===== src/rtl/idct_1d_pkg.sv =====
// idct_1d_pkg: shared constants, FSM encoding and cosine-weight lookup for the 16-point IDCT.
package idct_1d_pkg;
    localparam int N         = 16;
    localparam int SHIFT_DEF = 9;

    typedef enum logic [1:0] {IDLE, CALC, DONE} state_t;

    // idx selects C_idx from the constant bus; idx 0 stands for a zero weight
    typedef struct packed {
        logic       neg;
        logic [5:0] idx;
    } wsel_t;

    function automatic wsel_t weight_sel(input logic [2:0] n, input logic [3:0] k);
        logic [5:0] m, f, r;
        wsel_t      w;
        m     = {2'b00, n, 1'b1} * {2'b00, k};
        f     = (m > 6'd32) ? -m : m;
        r     = 6'd32 - f;
        w.idx = (k == 4'd0) ? 6'd8 : (f < 6'd16) ? f : (f == 6'd16) ? 6'd0 : r;
        w.neg = (k != 4'd0) && (f > 6'd16);
        return w;
    endfunction

    function automatic logic [7:0] sat8(input logic signed [31:0] v);
        return (v > 127) ? 8'h7f : (v < -128) ? 8'h80 : v[7:0];
    endfunction
endpackage


===== src/rtl/idct_mac8.sv =====
// idct_mac8: 8-term signed dot product; each weight is a constant magnitude plus a subtract flag.
module idct_mac8 #(
    parameter int BW  = 11,
    parameter int C_W = 7,
    parameter int AW  = 22
) (
    input  logic [8*BW-1:0]      x_i,
    input  logic [8*C_W-1:0]     c_i,
    input  logic [7:0]           neg_i,
    output logic signed [AW-1:0] acc_o
);
    localparam int PW = BW + C_W;

    logic signed [PW-1:0] prod [8];

    for (genvar i = 0; i < 8; i++) begin : g_prod
        assign prod[i] = PW'($signed(x_i[i*BW +: BW])) * PW'($signed(c_i[i*C_W +: C_W]));
    end

    // negating the product rather than the constant keeps -C representable
    always_comb begin
        acc_o = '0;
        for (int j = 0; j < 8; j++)
            acc_o = neg_i[j] ? acc_o - AW'(prod[j]) : acc_o + AW'(prod[j]);
    end
endmodule


===== src/rtl/idct_1d.sv =====
// idct_1d: 16-point 1-D IDCT producing the mirrored pair x[n], x[15-n] each cycle
// from an even-part and an odd-part MAC sharing the same weight lookup.
module idct_1d
    import idct_1d_pkg::*;
#(
    parameter int BW    = 11,
    parameter int C_W   = 7,
    parameter int SHIFT = SHIFT_DEF
) (
    input  logic             clk,
    input  logic             rst,
    input  logic [N*BW-1:0]  X_k_in,
    input  logic [N*C_W-1:0] c_in,
    input  logic             in_valid,
    output logic             in_ready,
    output logic [8*N-1:0]   x_n_out,
    output logic             out_valid,
    input  logic             out_ready
);
    localparam int AW = BW + C_W + 4;

    state_t               state_q, state_d;
    logic [2:0]           n_q;
    logic [N*BW-1:0]      x_q;
    logic [N*C_W-1:0]     c_q;
    logic [8*N-1:0]       out_q;
    logic [(N+1)*C_W-1:0] cz;
    logic [8*BW-1:0]      xe, xo;
    logic [8*C_W-1:0]     ce, co;
    logic [7:0]           neg_e, neg_o;
    wsel_t                we, wo;
    logic signed [AW-1:0] e_acc, o_acc;
    logic signed [AW:0]   s_sum, s_dif;

    always_ff @(posedge clk) begin
        if (rst) state_q <= IDLE;
        else     state_q <= state_d;
    end

    always_comb begin
        state_d = state_q;
        case (state_q)
            IDLE:    state_d = in_valid ? CALC : IDLE;
            CALC:    state_d = (n_q == 3'd7) ? DONE : CALC;
            DONE:    state_d = out_ready ? IDLE : DONE;
            default: state_d = IDLE;
        endcase
    end

    always_comb begin
        in_ready  = (state_q == IDLE);
        out_valid = (state_q == DONE);
    end

    // slot 0 of cz is a zero constant so index 0 yields a zero weight
    assign cz = {c_q, {C_W{1'b0}}};

    always_comb begin
        xe    = '0;
        xo    = '0;
        ce    = '0;
        co    = '0;
        neg_e = '0;
        neg_o = '0;
        we    = '0;
        wo    = '0;
        for (int i = 0; i < 8; i++) begin
            we                = weight_sel(n_q, 4'(2 * i));
            wo                = weight_sel(n_q, 4'(2 * i + 1));
            xe[i*BW +: BW]    = x_q[2*i*BW +: BW];
            xo[i*BW +: BW]    = x_q[(2*i+1)*BW +: BW];
            ce[i*C_W +: C_W]  = cz[we.idx*C_W +: C_W];
            co[i*C_W +: C_W]  = cz[wo.idx*C_W +: C_W];
            neg_e[i]          = we.neg;
            neg_o[i]          = wo.neg;
        end
    end

    idct_mac8 #(.BW(BW), .C_W(C_W), .AW(AW)) u_even (
        .x_i(xe), .c_i(ce), .neg_i(neg_e), .acc_o(e_acc)
    );

    idct_mac8 #(.BW(BW), .C_W(C_W), .AW(AW)) u_odd (
        .x_i(xo), .c_i(co), .neg_i(neg_o), .acc_o(o_acc)
    );

    assign s_sum = (AW+1)'(e_acc) + (AW+1)'(o_acc);
    assign s_dif = (AW+1)'(e_acc) - (AW+1)'(o_acc);

    always_ff @(posedge clk) begin
        if (rst) begin
            n_q   <= '0;
            out_q <= '0;
        end else if (state_q == IDLE && in_valid) begin
            x_q <= X_k_in;
            c_q <= c_in;
            n_q <= '0;
        end else if (state_q == CALC) begin
            out_q[n_q*8 +: 8]      <= sat8(32'(s_sum >>> SHIFT));
            out_q[(15-n_q)*8 +: 8] <= sat8(32'(s_dif >>> SHIFT));
            n_q                    <= n_q + 3'd1;
        end
    end

    assign x_n_out = out_q;
endmodule


===== config.mk =====
export PLATFORM = asap7
export DESIGN_NAME = idct_1d
export DESIGN_NICKNAME = d
export VERILOG_FILES = /design/src/rtl/idct_1d_pkg.sv /design/src/rtl/idct_mac8.sv /design/src/rtl/idct_1d.sv
export SDC_FILE = /design/constraint.sdc
export NUM_CORES = 2
export LEC_CHECK = 0
export BUFFER_PORTS_ARGS = -buffer_cell BUFx4_ASAP7_75t_R
export CAP_MARGIN = 10
export CELL_PAD_IN_SITES_DETAIL_PLACEMENT = 1
export CELL_PAD_IN_SITES_GLOBAL_PLACEMENT = 1
export CORE_ASPECT_RATIO = 1.25
export CORE_MARGIN = 1
export CORE_UTILIZATION = 50
export CORNER = WC
export CTS_CLUSTER_SIZE = 30
export DETAILED_ROUTE_END_ITERATION = 7
export PLACE_DENSITY = 0.89
export RECOVER_POWER = 25
export SLEW_MARGIN = 20
export SYNTH_ARGS = -nofsm -noshare
export SYNTH_HDL_FRONTEND = slang
export SYNTH_SLANG_ARGS = --single-unit

===== constraint.sdc =====
# times in ps, capacitances in fF
create_clock -name clk -period 4450 [get_ports clk]
set_input_delay 222.5 -clock clk [delete_from_list [all_inputs] [get_ports clk]]
set_output_delay 222.5 -clock clk [all_outputs]
set_load 2 [all_outputs]

==> run_results.csv <==
group,metric,value,unit
worst_setup_path,crit_type,"register to register",
hold_path,hold_path.class,"register to register",
yosys,synth_compound_area_share,17.54,%
cells_and_area,nets,11720,
global_route,first_global_vias,86310,
sta,drv_slew,101,
run_status,violations,"capacitance limit, slew limit",
clocking,cts-root-buf,"BUFx16f",
yosys,synth_common_cells,"INVx1 (1716), NOR2x1 (1168), FAx1 (1092)",
sta,period_minus_slack,4334,ps
floorplan,coreArea,0.002383,mm²
sta,rsz0062_at_grt,"no",
clocking,clk_latency,139,ps
route,wl_per_cell,2.820,µm
global_route,grt_max_degree,84,
cells_and_area,final.fill_count,16750,
yosys,synthCells,10430,
placement,place.gp.congestion,0.6158,
route,m3_length,17160,µm
yosys,yosysSeqAreaShare,10.11,%
route,wl_m4,3282,µm
sta,hold_violations,0,
global_route,grt_pass1_wl,46830,µm
route,routed_via_density,7.964,
worst_setup_path,cp.arrival,4452,ps
floorplan,chipHeight,56.65,µm
yosys,synth_comb_area_leader,"adder cells",
clocking,cts_sinks,414,
sta,final.setup.worst_slack,115.6,ps
yosys,synthXorXnorAreaFrac,15.36,%
yosys,yosysWarnings,1,
worst_setup_path,crit_top_cell,"FAx1",
sta,setup_viol,0,
cells_and_area,multi_input_area,945.7,µm²
global_route,track_usage,13.96,%
yosys,syn-cell-area,0.001194,mm²
worst_setup_path,cp_max_fo,36,
route,totalWireLength,30630,µm
placement,numPortBuffers,414,
yosys,ys_ff_latch,414,
placement,place_ws,75.27,ps
sta,clock_skew,19.26,ps
yosys,yosys.area_share.simple,23.04,%
yosys,synthDistinctLibCells,56,
cells_and_area,drive_gt1_share,36.57,%
yosys,yosys.area.top_type,"FAx1",
floorplan,rows,202,
clocking,clkTransAtPathRegs,26,ps
yosys,synth_top_cells_by_area,"FAx1 (19%), XNOR2x2 (11%), DFFHQNx1 (10%)",
sta,worstMarginPinSlew,777.1,ps
global_route,grt_overflow,0,
route,drc,0,
clocking,clockBufferDepth,3,
clocking,hold_buffers,0,
route,vias,86510,
clocking,numCtsBuffers,26,
route,drt.antenna.violating_nets,0,
floorplan,die_area,0.002590,mm²
yosys,ys.flop_type,"DFFHQNx1",
worst_setup_path,critPathRequiredTime,4568,ps
sta,final.setup.tns,0,ps
floorplan,initial_core_util,50.13,%
yosys,postSynthAreaPerCell,0.1146,µm²
sta,maxSlewHeadroom,-142.8,%
sta,fin_crit_sh,97.40,%
cells_and_area,num_antenna_cells,0,
worst_setup_path,worstSetupEndpointType,"register",
clocking,htreeDepth,1,
worst_setup_path,crit_slowest_cell,"DFFHQNx3",
sta,fmax,230.7,MHz
run,maxCapViolCount,1,
placement,hpwl,25500,µm
floorplan,ios,422,
yosys,yosysMostFrequentCell,"INVx1",
yosys,ys_async_sr_fraction,0,%
clocking,cts_tree,"built",
run_status,outcome,"complete, but fails checks",
yosys,syn_nets,11810,
cells_and_area,syn_to_final_growth,2.866,%
cells_and_area,register_area,120.9,µm²
worst_setup_path,critPathLaunchType,"register",
worst_setup_path,slowest_delay,167,ps
floorplan,die_w,45.72,µm
route,first_pass_iters,5,
yosys,yosysTopAreaCellShare,18.66,%
route,wl_m2,9496,µm
route,drt_iter0_drc,2099,
yosys,synth_adder_area_share,23.23,%
-- critical path, delay by kind of cell, from the launching register on --
kind            cells  cell delay [ps]
xor+xnor            3              171
fa+ha+maj          19             1502
buf+inv            14              542
simple gates       20             1189
flops               1              167
compound gates     13              720
-- final timing paths --
check / startpoint / endpoint / slack, ps / depth (start not counted)
worst max-delay path: n_q[0] / x_n_out[78] / 116 / 69
worst min-delay path: c_q[81] / c_q[81] / 116 / 2
worst max register to register: n_q[0] / x_n_out[78] / 116 / 69
worst min register to register: c_q[81] / c_q[81] / 116 / 2
-- metrics by stage --
step                instances  utilization (%)  area, µm²  hold WS [ps]
floorplan               10430                -       1194         108.3
global placement        10790            50.78       1210         113.9
detailed placement      10800            50.81       1211         115.1
CTS                     10850            51.51       1227         95.15
global route            10860            51.57       1229         112.9
finish                  10860            51.57       1229         115.9
-- layout by cell type (no fill, tap or decap), types with 406 or more instances in the layout --
master and instances:
MAJx2 416, AND2x2 406, XNOR2x2 826, BUFx4 414
AO21x1 748, NOR2x1 1168, FAx1 1092, INVx1 1716
OA21x2 436, OR2x2 460
-- cell type report --
type / count / share of cell area, %
Multi-Input combinational cell: 7596 / 76.96
Sequential cell: 414 / 9.839
Inverter: 1723 / 6.153
Timing Repair Buffer: 576 / 4.490
Tap cell: 506 / 1.201
Clock buffer: 33 / 1.053
Clock inverter: 14 / 0.3014
-- logic make-up (layout without fill, tap and decap cells) --
group,Yosys count,in the layout
xor gates and xnor gates,1142,1142
AOI/OAI and AO/OA,1873,1873
adders and majority gates,1508,1508
buffers and inverters,2415,2346
and+or+nand+nor,3073,3073
DFF,414,414
-- metal layers --
metal / track usage [%] / vias to the layer above / part of all wire (%)
M7: 0 / - / 0
M6: 0 / 0 / 0.046
M5: 1.983 / 4 / 2.2
M4: 3.045 / 454 / 11
M3: 33.14 / 5185 / 56
M2: 28.69 / 50470 / 31
M1: - / 30390 / -
-- registers in the layout (all words and copies together) (netlist names) --
name / flops
c_q: 105
x_n_out: 128
x_q: 176
n_q: 3
state_q: 2
-- what timing repair did --
action,in CTS,in global routing
endpoints found under the setup margin,0,97
gates resized for setup,0,0
setup buffers,0,4
Power is left out: the tool's default activity adds up to more than one toggle a clock period on the data nets, which glitch-free logic cannot reach.
